$ cat config.mk
export PLATFORM = ihp-sg13g2
export DESIGN_NAME = alu_8bit
export DESIGN_NICKNAME = d
export VERILOG_FILES = /design/src/rtl/alu_8bit_pkg.sv /design/src/rtl/alu_8bit_core.sv /design/src/rtl/alu_8bit.sv
export SDC_FILE = /design/constraint.sdc
export NUM_CORES = 1
export LEC_CHECK = 0
export BUFFER_PORTS_ARGS = -buffer_cell sg13g2_buf_2
export CAP_MARGIN = 20
export CORE_MARGIN = 30
export CORE_UTILIZATION = 45
export DETAILED_ROUTE_END_ITERATION = 8
export HOLD_SLACK_MARGIN = 0.06
export PLACE_DENSITY = 0.65
export SLEW_MARGIN = 0
export SYNTH_ARGS = -nofsm -noshare
export SYNTH_HDL_FRONTEND = slang
export SYNTH_SLANG_ARGS = --single-unit
$ cat constraint.sdc
create_clock -name clk -period 2.6 [get_ports clk]
set_input_delay 0.13 -clock clk [delete_from_list [all_inputs] [get_ports clk]]
set_output_delay 0.13 -clock clk [all_outputs]
set_load 0.01 [all_outputs]
$ cat src/rtl/alu_8bit_pkg.sv
// alu_8bit_pkg: shared constants for the 8-bit execute-stage ALU.
//   DATA_W   - datapath width (fixed at 8)
//   opcode_e - 3-bit operation select encodings (OP_ADD .. OP_SHLB)
package alu_8bit_pkg;

  localparam int unsigned DATA_W = 8;

  typedef enum logic [2:0] {
    OP_ADD  = 3'b000,
    OP_SUB  = 3'b001,
    OP_AND  = 3'b010,
    OP_OR   = 3'b011,
    OP_XOR  = 3'b100,
    OP_CMP  = 3'b101,
    OP_SHLA = 3'b110,
    OP_SHLB = 3'b111
  } opcode_e;

endpackage

$ cat src/rtl/alu_8bit_core.sv
// alu_8bit_core: purely combinational ALU datapath.
//   a, b    in  operands (unsigned)
//   opcode  in  operation select (see alu_8bit_pkg::opcode_e)
//   result  out 8-bit result
//   c_flag  out compare flag (CMP: A > B)
//   c_out   out carry (ADD), borrow (SUB), shifted-out bit (SHLA/SHLB)
//   zero    out result == 0; present only when ALU_ZERO_FLAG_EN is defined
module alu_8bit_core
  import alu_8bit_pkg::*;
(
  input  logic [DATA_W-1:0] a,
  input  logic [DATA_W-1:0] b,
  input  logic [2:0]        opcode,
  output logic [DATA_W-1:0] result,
  output logic              c_flag,
  output logic              c_out
`ifdef ALU_ZERO_FLAG_EN
  ,
  output logic              zero
`endif
);

  logic [DATA_W:0] sum;
  logic [DATA_W:0] diff;

  // Zero-extended to 9 bits: bit 8 of the sum is the carry, bit 8 of the
  // difference is set exactly when a < b (borrow).
  assign sum  = {1'b0, a} + {1'b0, b};
  assign diff = {1'b0, a} - {1'b0, b};

  always_comb begin
    result = '0;
    c_flag = 1'b0;
    c_out  = 1'b0;
    case (opcode_e'(opcode))
      OP_ADD: begin
        result = sum[DATA_W-1:0];
        c_out  = sum[DATA_W];
      end
      OP_SUB: begin
        result = diff[DATA_W-1:0];
        c_out  = diff[DATA_W];
      end
      OP_AND:  result = a & b;
      OP_OR:   result = a | b;
      OP_XOR:  result = a ^ b;
      OP_CMP: begin
        c_flag = (a > b);
        result = {{(DATA_W-1){1'b0}}, c_flag};
      end
      OP_SHLA: begin
        result = {a[DATA_W-2:0], 1'b0};
        c_out  = a[DATA_W-1];
      end
      OP_SHLB: begin
        result = {b[DATA_W-2:0], 1'b0};
        c_out  = b[DATA_W-1];
      end
    endcase
  end

`ifdef ALU_ZERO_FLAG_EN
  assign zero = (result == '0);
`endif

endmodule

$ cat src/rtl/alu_8bit.sv
// alu_8bit: registered 8-bit ALU (execute stage), one operation per cycle,
// one cycle latency, no handshake.
//   clk         in  clock, rising edge
//   rst         in  synchronous active-high reset (priority over operation)
//   A, B        in  8-bit unsigned operands
//   opcode      in  3-bit operation select
//   ALU_output  out registered result
//   C_flag      out registered compare flag
//   C_out       out registered carry/borrow/shift-out
//   Z_flag      out registered zero flag (only with `define ALU_ZERO_FLAG_EN)
module alu_8bit
  import alu_8bit_pkg::*;
(
  input  logic              clk,
  input  logic              rst,
  input  logic [DATA_W-1:0] A,
  input  logic [DATA_W-1:0] B,
  input  logic [2:0]        opcode,
  output logic [DATA_W-1:0] ALU_output,
  output logic              C_flag,
  output logic              C_out
`ifdef ALU_ZERO_FLAG_EN
  ,
  output logic              Z_flag
`endif
);

  logic [DATA_W-1:0] alu_output_d, alu_output_q;
  logic              c_flag_d, c_flag_q;
  logic              c_out_d, c_out_q;
  logic [DATA_W-1:0] core_result;
  logic              core_c_flag;
  logic              core_c_out;
`ifdef ALU_ZERO_FLAG_EN
  logic              core_zero;
  logic              z_flag_d, z_flag_q;
`endif

  alu_8bit_core u_core (
    .a      (A),
    .b      (B),
    .opcode (opcode),
    .result (core_result),
    .c_flag (core_c_flag),
    .c_out  (core_c_out)
`ifdef ALU_ZERO_FLAG_EN
    ,
    .zero   (core_zero)
`endif
  );

  always_comb begin
    alu_output_d = core_result;
    c_flag_d     = core_c_flag;
    c_out_d      = core_c_out;
`ifdef ALU_ZERO_FLAG_EN
    z_flag_d     = core_zero;
`endif
  end

  always_ff @(posedge clk) begin
    if (rst) begin
      alu_output_q <= '0;
      c_flag_q     <= 1'b0;
      c_out_q      <= 1'b0;
`ifdef ALU_ZERO_FLAG_EN
      z_flag_q     <= 1'b1; // consistent with the zero result held in reset
`endif
    end else begin
      alu_output_q <= alu_output_d;
      c_flag_q     <= c_flag_d;
      c_out_q      <= c_out_d;
`ifdef ALU_ZERO_FLAG_EN
      z_flag_q     <= z_flag_d;
`endif
    end
  end

  assign ALU_output = alu_output_q;
  assign C_flag     = c_flag_q;
  assign C_out      = c_out_q;
`ifdef ALU_ZERO_FLAG_EN
  assign Z_flag     = z_flag_q;
`endif

endmodule

==> metrics.md, run 1 <==
| Metric | Value |
|---|---|
| Sw frac | `28.97%` |
| # Taps | `0` |
| Power Density | `151.0 nW/µm²` |
| Drt via density | `6.109` |
| CP startpoint | `A[2]` |
| Final HPWL DP | `about 5500 µm` |
| Clock share of power | `16.1%` |
| Vias in the first global route | `around 1800` |
| Vias | `between 1500 and 2000` |
| Combinational power share | `between 30% and 40%` |
| RSZ-0062 raised after global routing | `no` |
| Design area | `3114 µm²` |
| Crit-path slowest cell | `a221oi_1` |
| Leakage | `around 180 nW` |
| Die ar. | `19240 µm²` |
| DR DRC count | `0` |
| Crit start category | `input pin` |
| Setup Buffers After CTS | `0` |
| Total power | `0.4701 mW` |
| Post-synth top area cell | `dfrbpq_1` |
| Share of post-route cells with drive strength above 1 | `approximately an eighth` |
| Synth-to-Final Area Change | `11.65%` |
| Yosys cell types | `33` |
| H-tree levels | `1` |
| Worst VDD drop | `0.7513 mV` |
| Top_reg_cell synth | `dfrbpq_1` |
| GRT Overall Usage | `under 10%` |
| CTS Buf Count | `3` |
| Sequential power share | `between 40% and 50%` |
| Final nets | `roughly 320` |
| CTS Buffer Depth | `2` |
| Max-fanout violation count | `0` |
| Internal power | `about 0.33 mW` |
| Top Ports | `31` |
| Clock slew at reported path FFs | `approximately 0.040 ns` |
| Final Hold Vio Count | `0` |
| First-pass GRT wire length | `10480 µm` |
| Slew @ Worst Pin | `a little over 0.4 ns` |
| Min Hold Slack | `roughly 0.15 ns` |
| Initial Utilization | `47.15%` |
| Total core area | `5915 µm²` |
| Min-delay src | `rst` |
| Post_cts resized | `0` |
| Status | `finished clean` |
| Largest net degree at the start of global routing | `9` |
| Number of diodes | `0` |
| GRT overflow | `0` |
| Initial DRC Count | `84` |
| CP endpoint kind | `flop` |
| Die X | `between 100 and 150 µm` |
| # rows | `20` |
| Post-Place Cell Area | `approximately 3100 µm²` |
| Drt total wl | `about 6500 µm` |
| Post-detailed-route count of antenna-violating nets | `0` |
| Net switching power | `0.1362 mW` |
| Count leader, synth | `a21oi_1` |
| Antenna violations before repair | `0` |
| Peak fanout along the critical path | `6` |
| CP peak stage delay | `around 0.37 ns` |
| RePlAce Congestion | `around 0.49` |
| Setup-failing EPs final | `0` |
| Setup TNS | `0 ns` |
| Mapped cell area | `2789 µm²` |
| Tmin final | `1.441 ns` |
| Max-slew headroom | `83.60%` |
| Worst Path Arrival | `approximately 1.5 ns` |
| Post-Syn Area per Cell | `about 11 µm²` |
| Synth top area share | `roughly 18%` |
| Routed len/inst | `~22 µm` |
| IO buf count | `30` |
| Critical path type | `in2reg` |
| DR pass1 iterations | `4` |
| Final core utilization | `52.64%` |
| Critical path data required time | `about 2.7 ns` |
| Share of the yosys chip area belonging to registers | `17.57%` |
| Clock sinks | `10` |
| CTS Root Cell | `buf_4` |
| Cells after Synth | `around 250` |
| Top cells by area, synth | `dfrbpq_1, a21oi_1, o21ai_1, nand2_1, nor2_1` |
| Cts hold-fix bufs | `0` |
| Critical-path cell list | `buf_2 > buf_1 > nor2b_1 > a21o_1 > o21ai_1 > a221oi_1 > nand3_1 > a221oi_1 > a21o_1` |
| Post-synth top cells | `a21oi_1, o21ai_1, nand2_1, nor2_1, inv_1` |
| Fmax achieved | `just under 0.7 GHz` |
| CTS tree | `done` |
| FF+latch count, synth | `10` |
| YS warnings | `1` |
| Die Ht | `around 140 µm` |
| Worst min path class | `in2reg` |
| Final Cycle Share | `between 50 and 60%` |
| MaxCap Viol Count | `0` |
| Fin. max-slew vios | `0` |
==> final cells by class <==
class | instances | area, µm²
repair buffers | 46 | 388.3
multi-input cells | 210 | 2038
clock buffers | 3 | 43.55
flip-flops and latches | 10 | 489.9
tie cells | 10 | 72.58
inverters | 15 | 81.65
fillers | 378 | 2801
==> layer usage <==
metal	wire length, µm	part of all wire [%]	track usage, %
Metal2	3165	49	10.36
Metal3	3210	49	8.138
Metal4	125	1.9	0
Metal5	0	0	0
==> metrics by stage <==
step	instances	setup slack, ns
finish	294	1.159
global route	294	1.023
CTS	294	1.175
detailed placement	291	0.9960
global placement	291	1.059
floorplan	260	1.394
==> kinds of logic after synthesis <==
family | share of synthesized area, %
AOI/OAI and AO/OA | 32.20
DFF | 17.57
xor gates and xnor gates | 5.206
other | 0.2603
muxes | 2.668
and+or+nand+nor | 32.99
buffers and inverters | 9.110
==> worst max-delay path, delay by kind of cell <==
kind | cells | cell delay [ns]
buf+inv | 2 | 0.21
compound gates | 5 | 0.82
simple gates | 2 | 0.33
==> cell usage in the layout (no fill, tap or decap), types with 9 or more instances in the layout <==
master    instances
a221oi_1          9
nand2_1          24
nand3_1          11
buf_2            30
dfrbpq_1         10
a22oi_1          11
nor2_1           24
inv_1            15
nand2b_1         13
buf_1            16
tiehi            10
o21ai_1          29
a21oi_1          34
==> power by group through the flow <==
| stage | clock [mW] | combinational (mW) | sequential, mW |
|---|---|---|---|
| 2_1_floorplan | 0 | 0.117 | 0.229 |
| 3_3_place_gp | 0 | 0.169 | 0.226 |
| 3_5_place_dp | 0 | 0.169 | 0.226 |
| 4_1_cts | 0.0806 | 0.170 | 0.224 |
| 5_1_grt | 0.0865 | 0.191 | 0.224 |
| 6_report | 0.0758 | 0.171 | 0.224 |
==> state kept, by name, indices dropped and copies added (netlist names) <==
register	cells
ALU_output	8
C_out	1
C_flag	1
==> worst paths after layout <==
check | endpoint | cells after the start
worst max-delay path | ALU_output[6] | 9
worst min-delay path | ALU_output[7] | 2
(Power assumes the default switching activity.)
==> inputs of run 2 (changes only) <==
clock period = 1.4 ns   (was 2.6 ns; I/O delays follow)
==> run 2 against run 1 <==
  * Final area increased by 2.1%
  * First-iteration DRC count decreased by 18%
  * Cell count up 3.1%
  * Die area stayed put
  * Critical path depth shrank 1
  * Non-clock buffer count grew 9
  * Wire length is 2.2% higher
  * Largest power group unchanged
==> metrics.md, run 2 (same netlist as run 1, synthesis figures left out) <==
| Metric | Value |
|---|---|
| GRT overflow | `0 (unchanged)` |
| Die X | `138.7 µm (unchanged)` |
| # Taps | `0 (unchanged)` |
| CTS Root Cell | `buf_4` |
| Post_cts resized | `0 (unchanged)` |
| Final nets | `326 (+2.8%)` |
| Metal3 wire length | `3245 µm (+1.1%)` |
| Vias | `1838 (+2.3%)` |
| Max-slew headroom | `87.85% (+4.2 points)` |
| Die Ht | `138.7 µm (unchanged)` |
| Total core area | `5915 µm² (unchanged)` |
| Worst VDD drop | `2.081 mV (+180%)` |
| Setup TNS | `0 ns (unchanged)` |
| Final Hold Vio Count | `0 (unchanged)` |
| Largest delay contributor family on the critical path | `compound AO/OA/AOI/OAI gates` |
| # rows | `20 (unchanged)` |
| Fmax achieved | `0.8636 GHz` |
| Tmin final | `around 1.2 ns` |
| Clock slew at reported path FFs | `0.04 ns (about the same)` |
| Worst min path class | `in2reg` |
| Critical-path cell list | `buf_2 > nor2b_2 > a21oi_1 > o21ai_1 > a221oi_1 > nand3_1 > a221oi_1 > a21o_1` |
| Drt total wl | `6646 µm (+2.2%)` |
| Initial Utilization | `47.15% (unchanged)` |
| Worst hold endpoint | `ALU_output[7]` |
| Final HPWL DP | `5591 µm (+2.5%)` |
| Top Ports | `31 (unchanged)` |
| CTS Buf Count | `3 (unchanged)` |
| Setup-failing EPs final | `0 (unchanged)` |
| Fin. max-slew vios | `0 (unchanged)` |
| DR pass1 iterations | `4 (unchanged)` |
| Status | `finished clean` |
| Power Density | `275.4 nW/µm² (+82%)` |
| Crit start category | `input pin` |
| RSZ-0062 raised after global routing | `no` |
| Final core utilization | `53.74% (+1.1 points)` |
| Leakage | `176.7 nW (-4.0%)` |
| Min Hold Slack | `0.09106 ns (-0.06027 ns)` |
| CP endpoint kind | `flop` |
| Peak fanout along the critical path | `8 (+2)` |
| First-pass GRT wire length | `10430 µm (-0.49%)` |
| CP bufs+invs | `1 (-1)` |
| Routed len/inst | `21.93 µm (-0.81%)` |
| RePlAce Congestion | `0.4910 (about the same)` |
| Antenna violations before repair | `0 (unchanged)` |
| Most frequent cells in the layout | `a21oi_1, buf_2, o21ai_1` |
| Final Cycle Share | `about 83%` |
| Largest net degree at the start of global routing | `9 (unchanged)` |
| Max-fanout violation count | `0 (unchanged)` |
| Slew @ Worst Pin | `0.3046 ns (-0.1065 ns)` |
| Post-detailed-route count of antenna-violating nets | `0 (unchanged)` |
| DR DRC count | `0 (unchanged)` |
| Cell mode on critical path | `a221oi_1` |
| CTS tree | `done` |
| Worst Path Arrival | `1.21 ns (-0.29 ns)` |
| Clock sinks | `10 (unchanged)` |
| Routed wl Metal4 | `122 µm (-2.4%)` |
| Commonest non-fill, non-tap cell in the layout | `a21oi_1` |
| MaxCap Viol Count | `0 (unchanged)` |
| CP peak stage delay | `0.30 ns (-0.07 ns)` |
| Min-delay src | `rst` |
| Initial DRC Count | `69 (-18%)` |
| Setup Buffers After CTS | `0 (unchanged)` |
| Critical path data required time | `1.45 ns (-1.21 ns)` |
| Max reg flops | `8 (unchanged)` |
| Crit-path slowest cell | `a221oi_1` |
| Worst hold stages | `2 (unchanged)` |
| Die ar. | `19240 µm² (unchanged)` |
| DRT Metal2 WL | `3279 µm (+3.6%)` |
| Share of post-route cells with drive strength above 1 | `12.54% (-0.38 points)` |
| Drt via density | `6.066 (-0.70%)` |
| GRT Overall Usage | `4.525% (-0.046 points)` |
| Critical path type | `in2reg` |
| CTS Buffer Depth | `2 (unchanged)` |
| Synth-to-Final Area Change | `13.99%` |
| Vias in the first global route | `1792 (+0.11%)` |
| Cts hold-fix bufs | `0 (unchanged)` |
| Number of diodes | `0 (unchanged)` |
| H-tree levels | `1 (unchanged)` |
| IO buf count | `30 (unchanged)` |
run 2: worst max-delay path by stage:
stage,slack [ns],cells after the start,startpoint,end
finish,0.24,8,B[0],ALU_output[6]
global route,0.17,9,B[0],ALU_output[5]
CTS,0.28,8,B[0],ALU_output[6]
detailed placement,0.11,8,B[0],ALU_output[6]
global placement,0.13,8,B[0],ALU_output[6]
floorplan,0.25,8,B[2],ALU_output[6]
run 2: cell type report:
class,count,area (µm²)
fillers,397,2736
multi-input cells,210,2038
flip-flops and latches,10,489.9
repair buffers,55,453.6
inverters,15,81.65
tie cells,10,72.58
clock buffers,3,43.55
run 2: routing by layer:
| layer | part of all wire, % | track usage, % | vias up |
|---|---|---|---|
| Metal4 | 1.8 | 0 | 0 |
| Metal1 | - | - | 981 |
| Metal5 | 0 | 0 | - |
| Metal3 | 49 | 8.247 | 33 |
| Metal2 | 49 | 10.01 | 824 |
run 2: stage by stage:
stage                     power, mW  cells  setup WS (ns)  area [µm²]
final                        0.8754    303         0.2421        3179
after global routing         0.9286    303         0.1677        3179
after CTS                    0.8772    303         0.2791        3179
after detailed placement     0.7422    300         0.1113        3135
after global placement       0.7420    300         0.1340        3135
after floorplan              0.6431    260         0.2544        2854
run 2: where the power goes:
| group | total (mW) | switching, mW | internal (mW) |
|---|---|---|---|
| Clock | 0.133 | 0.0549 | 0.0784 |
| Sequential | 0.416 | 0.00276 | 0.413 |
| Combinational | 0.326 | 0.192 | 0.134 |
